$ cat src/rtl/fir_pkg.sv
// Shared types for the FIR stream adapter.
// Default sample width, sample type and adapter FSM states.
package fir_pkg;

    localparam int N_DEFAULT = 20;

    typedef logic signed [N_DEFAULT-1:0] sample_t;

    typedef enum logic [1:0] {
        IDLE,
        ISSUE,
        WAIT,
        CAPTURE
    } adapter_state_t;

endpackage

$ cat src/rtl/fir_adapter_fifo.sv
// Output FIFO for the FIR adapter: circular buffer, first-word-fall-through.
// Pointers wrap at FIFO_DEPTH, so non-power-of-two depths work.
module fir_adapter_fifo
    import fir_pkg::*;
#(
    parameter int N          = N_DEFAULT,
    parameter int FIFO_DEPTH = 4
) (
    input  logic                           ck,
    input  logic                           rst,
    input  logic                           push,
    input  logic [N-1:0]                   push_data,
    input  logic                           pop,
    output logic [N-1:0]                   pop_data,
    output logic [$clog2(FIFO_DEPTH+1)-1:0] count,
    output logic                           full,
    output logic                           empty
);

    localparam int PW = $clog2(FIFO_DEPTH);
    localparam int CW = $clog2(FIFO_DEPTH + 1);
    localparam logic [PW-1:0] LAST = PW'(FIFO_DEPTH - 1);

    logic [N-1:0]  mem [FIFO_DEPTH];
    logic [PW-1:0] wr_ptr;
    logic [PW-1:0] rd_ptr;
    logic          do_pop;

    assign empty    = (count == '0);
    assign full     = (count == CW'(FIFO_DEPTH));
    assign do_pop   = pop && !empty;
    assign pop_data = empty ? '0 : mem[rd_ptr];

    // Storage array; contents are don't-care while empty.
    always_ff @(posedge ck) begin
        if (push) begin
            mem[wr_ptr] <= push_data;
        end
    end

    // Pointer and occupancy bookkeeping, flushed by reset.
    always_ff @(posedge ck or posedge rst) begin
        if (rst) begin
            wr_ptr <= '0;
            rd_ptr <= '0;
            count  <= '0;
        end else begin
            if (push) begin
                wr_ptr <= (wr_ptr == LAST) ? '0 : wr_ptr + 1'b1;
            end
            if (do_pop) begin
                rd_ptr <= (rd_ptr == LAST) ? '0 : rd_ptr + 1'b1;
            end
            case ({push, do_pop})
                2'b10:   count <= count + 1'b1;
                2'b01:   count <= count - 1'b1;
                default: count <= count;
            endcase
        end
    end

endmodule

$ cat src/rtl/fir_stream_adapter.sv
// Stream adapter around the multi-cycle FIR: one sample in flight, results queued.
// Optional WAIT watchdog enabled by defining FIR_ADAPTER_TIMEOUT_EN.
module fir_stream_adapter
    import fir_pkg::*;
#(
    parameter int N          = N_DEFAULT,
    parameter int FIFO_DEPTH = 4,
    parameter int TIMEOUT    = 64
) (
    input  logic         ck,
    input  logic         rst,
    input  logic [N-1:0] s_data,
    input  logic         s_valid,
    output logic         s_ready,
    output logic [N-1:0] f_in,
    output logic         f_input_ready,
    input  logic [N-1:0] f_out,
    input  logic         f_output_ready,
    output logic [N-1:0] m_data,
    output logic         m_valid,
    input  logic         m_ready,
    output logic         busy,
    output logic         timeout
);

    localparam int CW = $clog2(FIFO_DEPTH + 1);

    adapter_state_t state;
    adapter_state_t state_nxt;
    logic [N-1:0]   hold;
    logic           accept;
    logic           wd_expire;
    logic           fifo_full;
    logic           fifo_empty;
    logic [CW-1:0]  fifo_count;

    // Only CAPTURE pushes, so checking space before accepting guarantees room.
    assign s_ready       = !rst && (state == IDLE) && !fifo_full;
    assign accept        = s_valid && s_ready;
    assign f_in          = hold;
    assign f_input_ready = (state == ISSUE);
    assign busy          = (state != IDLE);
    assign m_valid       = !fifo_empty;

`ifdef FIR_ADAPTER_TIMEOUT_EN
    localparam int TW = $clog2(TIMEOUT + 1);

    logic [TW-1:0] wd_cnt;
    logic          timeout_q;

    assign wd_expire = (state == WAIT) && !f_output_ready
                       && (wd_cnt == TW'(TIMEOUT - 1));
    assign timeout   = timeout_q;

    // Watchdog: counts WAIT cycles from zero, flag sticks until reset.
    always_ff @(posedge ck or posedge rst) begin
        if (rst) begin
            wd_cnt    <= '0;
            timeout_q <= 1'b0;
        end else begin
            if (state == ISSUE) begin
                wd_cnt <= '0;
            end else if (state == WAIT) begin
                wd_cnt <= wd_cnt + 1'b1;
            end
            if (wd_expire) begin
                timeout_q <= 1'b1;
            end
        end
    end

    logic unused_cfg;
    assign unused_cfg = ^fifo_count;
`else
    assign wd_expire = 1'b0;
    assign timeout   = 1'b0;

    logic unused_cfg;
    assign unused_cfg = ^{fifo_count, TIMEOUT > 0};
`endif

    // State register.
    always_ff @(posedge ck or posedge rst) begin
        if (rst) begin
            state <= IDLE;
        end else begin
            state <= state_nxt;
        end
    end

    // Hold register keeps the sample stable for the filter.
    always_ff @(posedge ck or posedge rst) begin
        if (rst) begin
            hold <= '0;
        end else if (accept) begin
            hold <= s_data;
        end
    end

    // Next-state logic; stray completion strobes outside WAIT are ignored.
    always_comb begin
        state_nxt = state;
        case (state)
            IDLE: begin
                if (accept) begin
                    state_nxt = ISSUE;
                end
            end
            ISSUE: begin
                state_nxt = WAIT;
            end
            WAIT: begin
                if (f_output_ready) begin
                    state_nxt = CAPTURE;
                end else if (wd_expire) begin
                    state_nxt = IDLE;
                end
            end
            CAPTURE: begin
                state_nxt = IDLE;
            end
            default: begin
                state_nxt = IDLE;
            end
        endcase
    end

    fir_adapter_fifo #(
        .N          (N),
        .FIFO_DEPTH (FIFO_DEPTH)
    ) u_fifo (
        .ck        (ck),
        .rst       (rst),
        .push      (state == CAPTURE),
        .push_data (f_out),
        .pop       (m_ready),
        .pop_data  (m_data),
        .count     (fifo_count),
        .full      (fifo_full),
        .empty     (fifo_empty)
    );

endmodule

$ cat config.mk
export PLATFORM = ihp-sg13g2
export DESIGN_NAME = fir_stream_adapter
export DESIGN_NICKNAME = d
export VERILOG_FILES = /design/src/rtl/fir_pkg.sv /design/src/rtl/fir_adapter_fifo.sv /design/src/rtl/fir_stream_adapter.sv
export SDC_FILE = /design/constraint.sdc
export NUM_CORES = 1
export LEC_CHECK = 0
export ABC_AREA = 1
export BUFFER_PORTS_ARGS = -buffer_cell sg13g2_buf_2
export CAP_MARGIN = 20
export CORE_ASPECT_RATIO = 0.7
export CORE_MARGIN = 17
export CORE_UTILIZATION = 56
export DETAILED_ROUTE_END_ITERATION = 10
export HOLD_SLACK_MARGIN = 0.06
export PLACE_DENSITY = 0.81
export SLEW_MARGIN = 20
export SYNTH_ARGS = -nofsm -noshare
export SYNTH_HDL_FRONTEND = slang
export SYNTH_HIERARCHICAL = 1
export SYNTH_SLANG_ARGS = --single-unit
export TNS_END_PERCENT = 50
$ cat constraint.sdc
create_clock -name ck -period 1.7 [get_ports ck]
set_input_delay 0.34 -clock ck [delete_from_list [all_inputs] [get_ports ck]]
set_output_delay 0.34 -clock ck [all_outputs]
set_load 0.01 [all_outputs]
$ cat ihp-sg13g2_excerpts/config.mk
# From ihp-sg13g2/config.mk (excerpt)
# The design's config.mk overrides what is set with ?=.
export DONT_USE_CELLS += \
sg13g2_lgcp_1 \
sg13g2_sighold \
sg13g2_slgcp_1 \
sg13g2_dfrbp_2
export IO_PLACER_V ?= Metal2
export IO_PLACER_H ?= Metal3
export MIN_ROUTING_LAYER    ?= Metal2
export MAX_ROUTING_LAYER    ?= Metal5
$ cat ihp-sg13g2_excerpts/tech.lef
# From ihp-sg13g2/lef/sg13g2_tech.lef (excerpt)
LAYER Metal2
  TYPE ROUTING ;
  DIRECTION VERTICAL ;
  PITCH 0.48 ;
  WIDTH 0.20 ;
END Metal2
LAYER Metal3
  TYPE ROUTING ;
  DIRECTION HORIZONTAL ;
  PITCH 0.42 ;
  WIDTH 0.20 ;
END Metal3
LAYER Metal4
  TYPE ROUTING ;
  DIRECTION VERTICAL ;
  PITCH 0.48 ;
  WIDTH 0.20 ;
END Metal4
LAYER Metal5
  TYPE ROUTING ;
  DIRECTION HORIZONTAL ;
  PITCH 0.42 ;
  WIDTH 0.20 ;
END Metal5
# From ihp-sg13g2/lef/sg13g2_stdcell.lef (excerpt)
SITE CoreSite
  CLASS CORE ;
  SIZE 0.48 BY 3.78 ;
END CoreSite
$ cat ihp-sg13g2_excerpts/setRC.tcl
# From ihp-sg13g2/setRC.tcl (excerpt)
# Resistance in kohm and capacitance in pF, per um of wire. Final timing uses extracted values instead.
set_layer_rc -layer Metal2 -resistance 2.53519E-03 -capacitance 1.69121E-04
set_layer_rc -layer Metal3 -resistance 1.54329E-03 -capacitance 1.82832E-04
set_layer_rc -layer Metal4 -resistance 6.31424E-04 -capacitance 1.66454E-04
set_layer_rc -layer Metal5 -resistance 6.84051E-04 -capacitance 8.57431E-05
set_wire_rc -signal -resistance 2.07259E-03 -capacitance 1.73072E-04
set_wire_rc -clock -resistance 2.48603E-03 -capacitance 1.44812E-04
$ cat ihp-sg13g2_excerpts/cells.lib
/* Parts of the Liberty data used for synthesis and timing (excerpt, values as in the source). It
   holds, for a selection of cell families, the type with the most total area after synthesis of the
   first run. Some cells of the worst setup path after synthesis of the first run are included.
   Delay tables are given for some arcs of that path, cut to the rows and columns near its slews and
   loads. Further tables are examples, with their first few index points only. Everything else is
   left out. */
/* ihp-sg13g2/lib/sg13g2_stdcell_typ_1p20V_25C.lib */
library (sg13g2_stdcell_typ_1p20V_25C) {
  delay_model : table_lookup;
  capacitive_load_unit (1,pf);
  leakage_power_unit : "1pW";
  time_unit : "1ns";
  voltage_unit : "1V";
  nom_temperature : 25;
  nom_voltage : 1.2;
  operating_conditions (sg13g2_stdcell_typ_1p20V_25C) {
    process : 1;
    temperature : 25;
    voltage : 1.2;
  }
  lu_table_template (TIMING_DELAY_7x7ds1) {
    variable_1 : input_net_transition;
    variable_2 : total_output_net_capacitance;
  }
  power_lut_template (passive_POWER_7x1ds1) {
    variable_1 : input_transition_time;
  }
  cell (sg13g2_and2_1) {
    area : 9.072;
    pin (X) {
      direction : "output";
      function : "(A*B)";
      timing () {
        related_pin : "B";
        timing_sense : positive_unate;
        timing_type : combinational;
        cell_rise (TIMING_DELAY_7x7ds1) {
          index_1 ("0.0966, 0.174");
          index_2 ("0.001, 0.0234");
          values ( \
            "0.101782, 0.171414", \
            "0.12286, 0.19369" \
          );
        }
      }
    }
    pin (A) {
      direction : "input";
      capacitance : 0.00254256;
    }
    pin (B) {
      direction : "input";
      capacitance : 0.00253612;
    }
  }
  cell (sg13g2_buf_1) {
    area : 7.2576;
    pin (X) {
      direction : "output";
      function : "A";
      timing () {
        related_pin : "A";
        timing_sense : positive_unate;
        timing_type : combinational;
        cell_rise (TIMING_DELAY_7x7ds1) {
          index_1 ("0.0186, 0.0966");
          index_2 ("0.001, 0.0234, 0.039, 0.0648");
          values ( \
            "0.0497009, 0.115315, 0.158891, 0.230819", \
            "0.0829743, 0.149228, 0.192875, 0.26469" \
          );
        }
      }
    }
    pin (A) {
      direction : "input";
      capacitance : 0.00226339;
    }
  }
  cell (sg13g2_dfrbpq_1) {
    area : 48.9888;
    cell_leakage_power : 510.516;
    pin (Q) {
      direction : "output";
      function : "IQ";
      timing () {
        related_pin : "CLK";
        timing_sense : non_unate;
        timing_type : rising_edge;
        cell_rise (TIMING_DELAY_7x7ds1) {
          index_1 ("0.0186, 0.0966");
          index_2 ("0.001, 0.0234, 0.039");
          values ( \
            "0.156312, 0.221556, 0.264872", \
            "0.193883, 0.259702, 0.303134" \
          );
        }
      }
    }
    pin (CLK) {
      direction : "input";
      capacitance : 0.00276968;
      internal_power () {
        rise_power (passive_POWER_7x1ds1) {
          index_1 ("0.0186, 0.0966, 0.174");
          values ( \
            "0.0110468, 0.0106605, 0.0106869" \
          );
        }
      }
    }
    pin (D) {
      direction : "input";
      capacitance : 0.00141962;
    }
    pin (RESET_B) {
      direction : "input";
      capacitance : 0.00508666;
    }
    ff (IQ,IQN) {
      clear : "RESET_B'";
      clocked_on : "CLK";
      next_state : "D";
    }
  }
  cell (sg13g2_inv_1) {
    area : 5.4432;
    pin (Y) {
      direction : "output";
      function : "!(A)";
      timing () {
        related_pin : "A";
        timing_sense : negative_unate;
        timing_type : combinational;
        cell_rise (TIMING_DELAY_7x7ds1) {
          index_1 ("0.0186, 0.0966, 0.174");
          index_2 ("0.001, 0.0234, 0.039");
          values ( \
            "0.0205647, 0.0848969, 0.128137", \
            "0.0398334, 0.127379, 0.172342", \
            "0.0494593, 0.16103, 0.211237" \
          );
        }
      }
    }
    pin (A) {
      direction : "input";
      capacitance : 0.00286745;
    }
  }
  cell (sg13g2_nand2_1) {
    area : 7.2576;
    cell_leakage_power : 81.2456;
    pin (Y) {
      direction : "output";
      function : "!(A*B)";
    }
    pin (A) {
      direction : "input";
      capacitance : 0.00288593;
    }
    pin (B) {
      direction : "input";
      capacitance : 0.00297812;
    }
  }
  cell (sg13g2_nor2_2) {
    area : 10.8864;
    pin (Y) {
      direction : "output";
      function : "!(A+B)";
      timing () {
        related_pin : "A";
        timing_sense : negative_unate;
        timing_type : combinational;
        cell_rise (TIMING_DELAY_7x7ds1) {
          index_1 ("0.0186, 0.0966");
          index_2 ("0.001, 0.0234");
          values ( \
            "0.0393946, 0.106203", \
            "0.0627281, 0.136898" \
          );
        }
      }
    }
    pin (A) {
      direction : "input";
      capacitance : 0.00580332;
    }
    pin (B) {
      direction : "input";
      capacitance : 0.00560432;
    }
  }
  cell (sg13g2_o21ai_1) {
    area : 9.072;
    cell_leakage_power : 126.64;
    pin (Y) {
      direction : "output";
      function : "!((A1+A2)*B1)";
    }
    pin (A1) {
      direction : "input";
      capacitance : 0.00337155;
    }
    pin (A2) {
      direction : "input";
      capacitance : 0.0033406;
    }
    pin (B1) {
      direction : "input";
      capacitance : 0.00320963;
    }
  }
}
# Word-level counts from Yosys, hierarchy flattened
# Memories as Yosys holds them, arrays and structs flattened.
# Index checks and enable logic that the tools add are counted.
word_totals:
  n_memories: 1
  ff_bits: 29
  ramBits: 80
  word_cells: 41
  out_inout_bits: 45
mem_list:
  columns: ["name", "depth", "word_bits", "rd", "rd_clocked_by_memory_dff", "write_ports", "line_no", "text"]
  rows:
  - ["u_fifo.mem", 4, 20, 1, 0, 1, "fir_adapter_fifo.sv:24", "logic [N-1:0] mem [FIFO_DEPTH];"]
op_classes:
  n_mux: 9
  reduce_logical: 12
  eq_ne: 10
  addsub: 4
ops:
  columns: ["op", "n"]
  rows:
  - ["20-bit two-way mux", 1]
  - ["2-bit equality test (second input constant)", 5]
  - ["2-bit two-way mux", 4]
  - ["2-bit one-hot mux with 4 select lines", 1]
  - ["3-bit one-hot mux with 2 select lines", 1]
  - ["2-bit by 1-bit adder with 2-bit output (second input constant)", 2]
  - ["2-bit by 1-bit equality test with 1-bit output (second input constant)", 2]
  - ["1-bit logical AND", 4]
  - ["2-bit inequality test (second input constant)", 2]
  - ["2-bit nonzero test", 2]
  - ["3-bit by 1-bit adder with 3-bit output (second input constant)", 1]
  - ["3-bit equality test (second input constant)", 1]
  - ["1-bit zero test", 3]
  - ["3-bit zero test", 1]
  - ["3-bit by 1-bit subtractor with 3-bit output (second input constant)", 1]
  - ["2-bit zero test", 1]
  - ["1-bit two-way mux", 2]
  - ["2-bit AND reduction", 1]

# Depth between registers and ports, before layout
# Gate-level depths: netlist of the first run.
depth:
  ltp_word: 6
  depth_mapped: 8

# Cells and area by module
# The synthesis of the first run kept the hierarchy.
by_module_without_submodules:
  columns: ["mod", "area_per_inst_um2", "n_inst", "seq_area_each_um2", "cells_per_inst"]
  rows:
  - ["fir_adapter_fifo", 7567.9, 1, 4262.0, 479]
  - ["fir_stream_adapter", 1774.5, 1, 1077.8, 107]

# Worst setup path after synthesis of the first run
# OpenSTA, ideal clock, no wires.
synth_timing:
  kind: "register to output"
  from: "register u_fifo.count[0]"
  to: "output s_ready"
  required_ns: 1.360
  arrival_time_ns: 0.700
  stages_incl_launch_ff: 7
  path_buffers: 1
  path_slack_ns: 0.660
  path_cell_list: "dfrbpq_1 -> nor2_2 -> inv_1 -> nor2_1 -> nor2_2 -> buf_1 -> and2_1"
synth_via:
  elab_chain_len: 3
synth_lines:
  columns: ["element", "line_no", "text"]
  rows:
  - ["from (decl)", "fir_adapter_fifo.sv:15", "output logic [$clog2(FIFO_DEPTH+1)-1:0] count,"]
  - ["from (signal assigned)", "fir_adapter_fifo.sv:55", "2'b10: count <= count + 1'b1;"]
  - ["from (signal assigned)", "fir_adapter_fifo.sv:56", "2'b01: count <= count - 1'b1;"]
  - ["from (signal assigned)", "fir_adapter_fifo.sv:57", "default: count <= count;"]
  - ["3-bit equality test", "fir_adapter_fifo.sv:30", "assign full = (count == CW'(FIFO_DEPTH));"]
  - ["named net fifo_full", "fir_stream_adapter.sv:33", "logic fifo_full;"]
  - ["1-bit zero test", "fir_stream_adapter.sv:38", "assign s_ready = !rst && (state == IDLE) && !fifo_full;"]
  - ["1-bit logical AND", "fir_stream_adapter.sv:38", null]
  - ["to (decl)", "fir_stream_adapter.sv:14", "output logic s_ready,"]
# The timed path passes the listed nets, and every way through them passes these cells.

# Worst setup path in the final report of the first run
layout_timing:
  from: "register u_fifo.rd_ptr[1]"
  to: "output m_data[2]"
layout_via:
  elab_chain_len: 2
layout_lines:
  columns: ["element", "line_no", "text"]
  rows:
  - ["from (decl)", "fir_adapter_fifo.sv:26", "logic [PW-1:0] rd_ptr;"]
  - ["from (signal assigned)", "fir_adapter_fifo.sv:52", "rd_ptr <= (rd_ptr == LAST) ? '0 : rd_ptr + 1'b1;"]
  - ["memory 4 x 20 bit", null, null]
  - ["20-bit two-way mux", "fir_adapter_fifo.sv:32", "assign pop_data = empty ? '0 : mem[rd_ptr];"]
  - ["to (decl)", "fir_stream_adapter.sv:19", "output logic [N-1:0] m_data,"]
# Every way passes these cells.

# The excerpt's cells in the synthesized netlist of the first run
synth_cell_usage:
  columns: ["cell_type", "n", "total_area_um2"]
  rows:
  - ["dfrbpq_1", 109, 5339.8]
  - ["o21ai_1", 103, 934.4]
  - ["nand2_1", 125, 907.2]
  - ["inv_1", 54, 293.9]
  - ["buf_1", 20, 145.2]
  - ["nor2_2", 3, 32.7]
  - ["and2_1", 1, 9.1]
  - ["other types (16)", 171, 1680.1]
  - ["all cells", 586, 9342.3]

# Worst setup path after synthesis of the first run, arc by arc
# OpenSTA, ideal clock, no wires.
synth_path_start:
  kind: "register to output"
  launch_clk_at_ns: 0.0000
synth_arcs:
  columns: ["cell_type", "arc", "edge_in_out", "input_slew_ns", "output_load_pF", "cell_delay_ns", "t_out_ns"]
  rows:
  - ["dfrbpq_1", "CLK to Q", "rise to rise", 0.0000, 0.0145, 0.1866, 0.1866]
  - ["nor2_2", "A to Y", "rise to fall", 0.0690, 0.0142, 0.0620, 0.2486]
  - ["inv_1", "A to Y", "fall to rise", 0.0425, 0.0059, 0.0421, 0.2907]
  - ["nor2_1", "B to Y", "rise to fall", 0.0366, 0.0058, 0.0393, 0.3300]
  - ["nor2_2", "A to Y", "fall to rise", 0.0382, 0.0108, 0.0753, 0.4053]
  - ["buf_1", "A to X", "rise to rise", 0.0634, 0.0306, 0.1548, 0.5601]
  - ["and2_1", "B to X", "rise to rise", 0.1327, 0.0100, 0.1398, 0.6999]
synth_capture:
  arrival_time_ns: 0.6999
  required_ns: 1.3600
  path_slack_ns: 0.6601

==> impl_metrics.json, run 1 <==
{
  "yosysSeqAreaShare_pct": 57.2,
  "slew_viol_final": 0,
  "setup_tns_ns": 0,
  "vias": 4351,
  "core-area_mm2": 0.0163,
  "finalClockSkew_ns": 0.00776,
  "maxCapViolCount": 0,
  "place_hpwl_mm": 13.4,
  "cts_tree": "done",
  "cts-root-buf": "buf_8",
  "fmax_mhz": 629,
  "clockBufferDepth": 2,
  "synth_simple_gate_area_share_pct": 20.0,
  "start_kind": "register",
  "irDropWorstVdd_v": 0.0624,
  "antennaDiodeCount": 0,
  "swShare_pct": 27.1,
  "drive_gt1_share_pct": 15.6,
  "switching_power_mw": 2.96,
  "hp-class": "input port to register",
  "ys_types": 23,
  "endpoint_kind": "output port",
  "rsz0062_at_grt": "no",
  "syn_area_mm2": 0.00934,
  "num-nets-final": 831,
  "netlist.area_leader.share_pct": 57.2,
  "grt.total_usage_pct": 9.14,
  "synthFlopType": "dfrbpq_1",
  "antenna_found_initial": 0,
  "h-tree-depth": 4,
  "worstMarginPinSlew_ns": 0.313,
  "p_int_mw": 7.98,
  "period_share_pct": 93.6,
  "start_util_pct": 57.3,
  "ys_top_cells_by_count": "125 x nand2_1, 109 x dfrbpq_1, 103 x o21ai_1",
  "port_buffers": 88,
  "maxSlewHeadroom_pct": 87.5,
  "clk_latency_ns": 0.30,
  "p_leak_nw": 367,
  "synth-compound-area-share_pct": 14.0,
  "p_clk_share_pct": 19.5,
  "synth_area_leaders": "dfrbpq_1 57%, o21ai_1 10%, nand2_1 9.7%",
  "syn_avg_cell_area_um2": 15.9,
  "placedInstanceArea_mm2": 0.0107,
  "finalCriticalPeriod_ns": 1.59,
  "drv_fanout": 1,
  "power_frac_seq_pct": 51.7,
  "cts_sinks": 109,
  "cts-buffers-inserted": 17,
  "crit_required_ns": 1.36,
  "synth_comb_area_leader": "simple AND/OR/NAND/NOR gates",
  "finalSetupViolations": 0,
  "die_area_mm2": 0.0268,
  "synth_area_leader_cell": "dfrbpq_1",
  "synth_mux_area_share_pct": 0,
  "cts_hold_buf": 0,
  "wl_per_cell_um": 22.2,
  "die_w_um": 188,
  "grt_first_pass_wirelength_mm": 28.5,
  "yosys_warnings": 4,
  "hold_viol_final": 0,
  "power_density_mw_per_mm2": 951,
  "area_growth_pct": 23.2,
  "antenna_left": 0,
  "violations": "max-fanout violations",
  "synth_xor_area_share_pct": 0.932,
  "outcome": "finished, violations left",
  "wl_mm": 17.5,
  "crit_arrival_ns": 1.25,
  "viasPerCell": 5.53,
  "n_tap_cell": 0,
  "design_area_mm2": 0.0115,
  "combPwrFrac_pct": 28.8,
  "die_y_um": 142,
  "ys_seq_elements": 109,
  "cts_setup_buffers": 0,
  "place_congestion": 0.538,
  "crit_fanout": 8,
  "drt-pass1-iter-count": 6,
  "clk_pin_slew_ns": 0.03,
  "grt_max_degree": 17,
  "row_count": 28,
  "drc_errors": 0,
  "num_io_pins": 90,
  "synthCells": 586,
  "utilization_pct": 70.6,
  "first_global_vias": 4495,
  "critPathKind": "register to output port",
  "drt-initial-drc-count": 246,
  "overflow": 0,
  "yosysMostFrequentCell": "nand2_1",
  "timing.hold.ws_ns": 0.213,
  "power_mw": 10.9
}
power by group through the flow:
stage / Combinational [mW] / Clock (mW) / Sequential [mW]
6_report: 3.15 / 2.13 / 5.66
5_1_grt: 3.55 / 2.25 / 5.76
4_1_cts: 3.16 / 2.15 / 5.66
3_5_place_dp: 3.12 / 0 / 5.69
3_3_place_gp: 3.01 / 0 / 5.64
2_1_floorplan: 2.06 / 0 / 5.58
layout by cell type, fill, tap and decap left out:
| cell | instances |
|---|---|
| xnor2_1 | 4 |
| nand2b_1 | 40 |
| inv_2 | 1 |
| nand2_2 | 2 |
| nand3_1 | 25 |
| o21ai_1 | 103 |
| buf_1 | 47 |
| a21oi_1 | 41 |
| buf_8 | 1 |
| dfrbpq_2 | 1 |
| nor2_2 | 3 |
| nand2_1 | 125 |
| xor2_1 | 2 |
| nand3b_1 | 2 |
| and2_1 | 1 |
| nor2_1 | 6 |
| inv_1 | 57 |
| buf_2 | 97 |
| tiehi | 80 |
| dfrbpq_1 | 108 |
| nand4_1 | 21 |
| nor3_1 | 1 |
| buf_4 | 2 |
| tielo | 1 |
| buf_16 | 16 |
routing by layer:
metal   global-route usage [%]  wire length [um]  share of wire, %
Metal2                    23.7              9580                55
Metal3                    14.1              7610                44
Metal4                  0.0868               300               1.7
Metal5                       0                 0                 0
what timing repair did:
item / 4_1_cts / 5_1_grt
resized for setup: 0 / 5
hold endpoints to repair: 0 / 0
setup endpoints to repair: 0 / 17
critical path, cell delays in order, from the launching register on:
cell and delay, ns:
dfrbpq_1 0.16, inv_1 0.11, buf_1 0.21, buf_1 0.18, nand3_1 0.11, a21oi_1 0.09, buf_2 0.10
cell families (layout without fill, tap and decap cells):
family,after synthesis,after routing
buf+inv,99,221
flops,109,109
simple gates,226,226
other cells,2,81
compound gates,144,144
xor+xnor,6,6
layout make-up:
class / instances / area [um2]
clock buffer: 17 / 749
clock inverter: 3 / 16.3
fill: 793 / 4800
inverter: 55 / 301
multi-input combinational: 376 / 3260
sequential: 109 / 5340
tie: 81 / 588
timing repair buffer: 146 / 1250
registers in the layout (all words and copies together), names as in the netlist:
| signal | count |
|---|---|
| u_fifo/wr_ptr | 2 |
| u_fifo/count | 3 |
| u_fifo/mem | 80 |
| f_in | 20 |
| u_fifo/rd_ptr | 2 |
| state | 2 |
metrics by stage:
step	setup slack (ns)	std cells
3_5_place_dp	0.358	767
2_1_floorplan	0.660	665
5_1_grt	0.00971	787
6_report	0.109	787
4_1_cts	0.0477	787
3_3_place_gp	0.409	767
path summary, 6_finish.rpt:
kind	slack [ns]	cells after the start	end	from
worst max-delay path	0.11	6	m_data[2]	u_fifo/rd_ptr[1]
worst min-delay path	0.21	3	f_in[16]	s_data[16]
worst max register to register	0.43	6	u_fifo/mem[1][13]	state[1]
worst min register to register	0.29	2	u_fifo/mem[0][7]	u_fifo/mem[0][7]
max in group asynchronous	1.03	3	f_in[10]	rst
min in group asynchronous	0.36	2	f_in[19]	rst
Note: power is estimated with default switching activity, not from simulation.
==> run 2, diff against run 1 <==
- SETUP_SLACK_MARGIN: unset -> 0.3
==> run 2 against run 1 <==
The run still ends with max-fanout violations unresolved. Count of clock-buffer cells in the layout did not move. Die area unchanged. Cell area up 4.3%. Critical path type unchanged. Cell count is 1.3% higher. Combinational power grew 17%. Non-clock buffer count is 10 higher. Sequential share of layout area shrank 1.9 points. Worst hold slack improved by 0.0013 ns.
==> impl_metrics.json, run 2 (synthesis results as in run 1) <==
{
  "regMostFlops": "u_fifo/mem",
  "die_area_mm2": 0.0268,
  "worstMarginPinSlew_ns": 0.311,
  "r2r-start": "state[1]",
  "r2r_cells": 6,
  "port_buffers": 88,
  "num_io_pins": 90,
  "die_w_um": 188,
  "rsz0062_at_grt": "yes",
  "grt_max_degree": 17,
  "endpoint_kind": "output port",
  "clockBufferDepth": 2,
  "multi_input_area_mm2": 0.00335,
  "cts_sinks": 109,
  "placed_cells": 767,
  "core-area_mm2": 0.0163,
  "overflow": 0,
  "cp_top_family": "buffers and inverters",
  "power_frac_seq_pct": 49.3,
  "utilization_pct": 73.6,
  "layout_common_cells": "125 x nand2_1, 106 x dfrbpq_1, 103 x o21ai_1",
  "start_util_pct": 57.3,
  "place_congestion": 0.538,
  "hp-start": "s_data[16]",
  "fillCellCount": 717,
  "crit_fanout": 8,
  "combPwrFrac_pct": 32.2,
  "irDropWorstVdd_v": 0.0704,
  "die_y_um": 142,
  "fmax_mhz": 709,
  "grt.total_usage_pct": 9.30,
  "placedInstanceArea_mm2": 0.0107,
  "design_area_mm2": 0.0120,
  "reg2reg_slack_ns": 0.41,
  "startpoint": "u_fifo/rd_ptr[0]",
  "critPathKind": "register to output port",
  "drc_errors": 0,
  "slew_viol_final": 0,
  "instances_no_fill": 797,
  "finalClockSkew_ns": 0.00721,
  "clk_latency_ns": 0.30,
  "path_common_cell": "buf_8",
  "finalSetupViolations": 0,
  "cts_hold_buf": 0,
  "swShare_pct": 27.2,
  "hold_viol_final": 0,
  "n_tap_cell": 0,
  "setup_tns_ns": 0,
  "wl_per_cell_um": 22.6,
  "layout_commonest_cell": "nand2_1",
  "cts_tree": "done",
  "wl_mm": 18.0,
  "timing.rr.end": "u_fifo/mem[1][0]",
  "outcome": "finished, violations left",
  "cp.buffers_inverters": 4,
  "p_leak_nw": 359,
  "clk_pin_slew_ns": 0.03,
  "hold_path_end": "f_in[16]",
  "grt_first_pass_wirelength_mm": 29.0,
  "area_growth_pct": 28.4,
  "drt-pass1-iter-count": 4,
  "antenna_left": 0,
  "crit_required_ns": 1.36,
  "p_clk_share_pct": 18.5,
  "hp-class": "input port to register",
  "drv_fanout": 1,
  "viasPerCell": 5.57,
  "antenna_found_initial": 0,
  "violations": "max-fanout violations",
  "finalCriticalPeriod_ns": 1.41,
  "switching_power_mw": 3.13,
  "antennaDiodeCount": 0,
  "holdPathStages": 3,
  "cts-root-buf": "buf_8",
  "drive_gt1_share_pct": 20.1,
  "place_hpwl_mm": 13.4,
  "crit_arrival_ns": 1.07,
  "p_int_mw": 8.38,
  "maxCapViolCount": 0,
  "critPathSlowestCell": "dfrbpq_2",
  "power_density_mw_per_mm2": 959,
  "h-tree-depth": 4,
  "max_stage_delay_ns": 0.21,
  "crit_chain": "inv_4 > buf_8 > buf_8 > nand2b_1 > nand3_1 > a21oi_2 > buf_2",
  "largest_register_ffs": 80,
  "vias": 4439,
  "first_global_vias": 4558,
  "register_area_mm2": 0.00535,
  "start_kind": "register",
  "row_count": 28,
  "period_share_pct": 83.0,
  "num-nets-final": 841,
  "cts-buffers-inserted": 17,
  "maxSlewHeadroom_pct": 87.6,
  "drt-initial-drc-count": 301
}
## run 2: changes by cell type in the layout (fill, tap and decap cells not counted), sizes merged
cell  delta
buf     +10
## run 2: timing repair
action	CTS	global route
pin swaps	6	8
setup buffers	5	5
gates resized for setup	51	24
endpoints found under the setup margin	22	30
cloned	0	0
## run 2: stage by stage
stage          worst slack [ns]  power [mW]  hold WS [ns]
2_1_floorplan             0.660        7.63         0.265
3_3_place_gp              0.409        8.65         0.276
3_5_place_dp              0.358        8.81         0.280
4_1_cts                   0.268        11.3         0.197
5_1_grt                   0.229        12.1         0.195
6_report                  0.290        11.5         0.214
## run 2: layer usage
metal	share of wire [%]	wire, um	global-route usage, %	vias to the layer above
Metal5	0	0	0	-
Metal4	2.5	458	0.208	0
Metal3	43	7690	14.2	97
Metal2	55	9890	24.2	2003
Metal1	-	-	-	2339
## run 2: worst min-delay path: stages
cell and delay [ns]:
buf_2 0.06, nand4_1 0.04, nand2_1 0.04
## run 2: final cells by class
type / count / share of cell area (%)
timing repair buffer: 156 / 13.6
clock buffer: 17 / 6.25
clock inverter: 3 / 0.136
tie: 81 / 4.90
sequential: 109 / 44.5
inverter: 55 / 2.63
multi-input combinational: 376 / 27.9
## run 2: worst max path at each step
stage / to / slack [ns] / cells after the start
after global routing: m_data[9] / 0.23 / 7
after detailed placement: m_data[8] / 0.36 / 7
final: m_data[9] / 0.29 / 7
after global placement: m_data[5] / 0.41 / 7
after CTS: s_ready / 0.27 / 7
after floorplan: s_ready / 0.66 / 6
## run 2: power groups by stage
stage          clock, mW  sequential (mW)  combinational (mW)
2_1_floorplan          0             5.58                2.06
3_3_place_gp           0             5.64                3.01
3_5_place_dp           0             5.69                3.12
4_1_cts             2.15             5.66                3.46
5_1_grt             2.25             5.77                4.11
6_report            2.13             5.68                3.70
==> run 3, diff against run 2 <==
- CORE_UTILIZATION: 56 -> 51
- PLACE_DENSITY: 0.81 -> 0.78
- clock period: 1.7 -> 1.21 ns (I/O delays scaled with it)
==> run 3 against run 2 <==
The flow finishes with violations (max-fanout violations, negative setup slack). Register-to-register slack lost 0.54 ns. Die area grew 7.7%. Global-route usage grew 0.40 points. Largest power group unchanged.
==> impl_metrics.json, run 3 (synthesis results as in run 1) <==
{
  "crit_arrival_ns": 1.11,
  "worst_slack_ns": -0.142,
  "max_stage_delay_ns": 0.21,
  "rsz0062_at_grt": "yes",
  "clockBufferDepth": 2,
  "die_w_um": 196,
  "power_frac_seq_pct": 44.7,
  "first_global_vias": 5014,
  "row_count": 29,
  "cts-buffers-inserted": 17,
  "power_density_mw_per_mm2": 1320,
  "crit_required_ns": 0.97,
  "utilization_pct": 77.7,
  "hold_viol_final": 0,
  "num_io_pins": 90,
  "place_congestion": 0.565,
  "timing.hold.ws_ns": 0.114,
  "grt_max_degree": 17,
  "p_int_mw": 12.9,
  "pre_cts_slack_ns": 0.0600,
  "maxSlewHeadroom_pct": 88.8,
  "grt.total_usage_pct": 9.70,
  "irDropWorstVdd_v": 0.0188,
  "vias": 5168,
  "wl_mm": 23.6,
  "finalSetupViolations": 39,
  "viasPerCell": 6.02,
  "switching_power_mw": 5.27,
  "cts-root-buf": "buf_8",
  "swShare_pct": 29.0,
  "area_growth_pct": 47.1,
  "drt-pass1-iter-count": 5,
  "layout_common_cells": "108 x buf_2, 103 x o21ai_1, 100 x dfrbpq_1",
  "largest_register_ffs": 80,
  "clk_latency_ns": 0.30,
  "start_kind": "register",
  "critPathKind": "register to output port",
  "placed_cells": 776,
  "instances_no_fill": 858,
  "combPwrFrac_pct": 38.6,
  "port_buffers": 88,
  "maxCapViolCount": 0,
  "endpoint_kind": "output port",
  "die_y_um": 147,
  "grt_first_pass_wirelength_mm": 32.5,
  "outcome": "finished, violations left",
  "num-nets-final": 902,
  "place_hpwl_mm": 13.7,
  "n_tap_cell": 0,
  "finalClockSkew_ns": 0.00250,
  "fmax_mhz": 739,
  "worstMarginPinSlew_ns": 0.280,
  "antenna_found_initial": 0,
  "clk_pin_slew_ns": 0.03,
  "overflow": 0,
  "slew_viol_final": 0,
  "drt-initial-drc-count": 471,
  "cts_tree": "done",
  "p_leak_nw": 397,
  "drv_fanout": 1,
  "core-area_mm2": 0.0177,
  "antennaDiodeCount": 0,
  "h-tree-depth": 4,
  "hp-class": "input port to register",
  "power_mw": 18.2,
  "fillCellCount": 622,
  "startpoint": "u_fifo/rd_ptr[0]",
  "wl_per_cell_um": 27.6,
  "p_clk_share_pct": 16.7,
  "die_area_mm2": 0.0288,
  "layout_commonest_cell": "buf_2",
  "finalCriticalPeriod_ns": 1.35,
  "violations": "max-fanout violations, negative setup slack",
  "design_area_mm2": 0.0137,
  "crit_chain": "inv_4 > buf_16 > a21oi_1 > o21ai_1 > a21oi_2 > buf_2",
  "regMostFlops": "u_fifo/mem",
  "setup_tns_ns": -2.36,
  "r2r-start": "u_fifo/count[1]",
  "hp-start": "s_data[3]",
  "critPathSlowestCell": "dfrbpq_2",
  "drc_errors": 0,
  "cts_sinks": 109,
  "crit_fanout": 8,
  "drive_gt1_share_pct": 33.1,
  "period_share_pct": 112,
  "placedInstanceArea_mm2": 0.0110,
  "start_util_pct": 52.8,
  "antenna_left": 0
}
==> run 3: path summary, 6_finish.rpt <==
kind | endpoint | slack [ns] | depth (start not counted)
setup reg to reg | u_fifo/count[1] | -0.13 | 14
max in group asynchronous | f_in[12] | 0.44 | 4
hold reg to reg | u_fifo/mem[2][5] | 0.29 | 2
hold / removal | f_in[3] | 0.11 | 3
min in group asynchronous | f_in[10] | 0.35 | 2
setup / recovery | m_data[0] | -0.14 | 6
==> run 3: final cells by class <==
type | count | area (um2) | share of cell area, %
inverter | 55 | 352 | 2.56
sequential | 109 | 5360 | 39.0
clock buffer | 17 | 749 | 5.45
timing repair buffer | 217 | 3120 | 22.7
multi-input combinational | 376 | 3560 | 25.9
tie | 81 | 588 | 4.28
clock inverter | 3 | 16.3 | 0.119
==> run 3: repair_timing <==
action	4_1_cts	5_1_grt
pin swaps	39	39
gates cloned	0	0
gates resized for setup	141	108
setup endpoints to repair	119	124
hold buffers	0	0
setup buffers	43	19
==> run 3: power by group through the flow <==
stage / Combinational, mW / Sequential, mW / Clock [mW]
finish: 7.01 / 8.13 / 3.04
floorplan: 2.89 / 7.84 / 0
global placement: 4.49 / 7.93 / 0
detailed placement: 4.66 / 7.99 / 0
global route: 7.58 / 8.24 / 3.20
CTS: 5.79 / 8.01 / 3.04
==> run 3: worst max-delay path, delay by kind of cell, from the launching register on <==
family          cells  cell delay [ns]
compound gates      3             0.36
buf+inv             3             0.24
flops               1             0.21
==> run 3: per-layer routing <==
| layer | routed length, um | vias up | global-route usage, % | part of all wire (%) |
|---|---|---|---|---|
| Metal5 | 0 | - | 0 | 0 |
| Metal4 | 1660 | 2 | 0.770 | 7.0 |
| Metal3 | 9300 | 263 | 14.4 | 39 |
| Metal2 | 12700 | 2437 | 25.1 | 54 |
| Metal1 | - | 2466 | - | - |
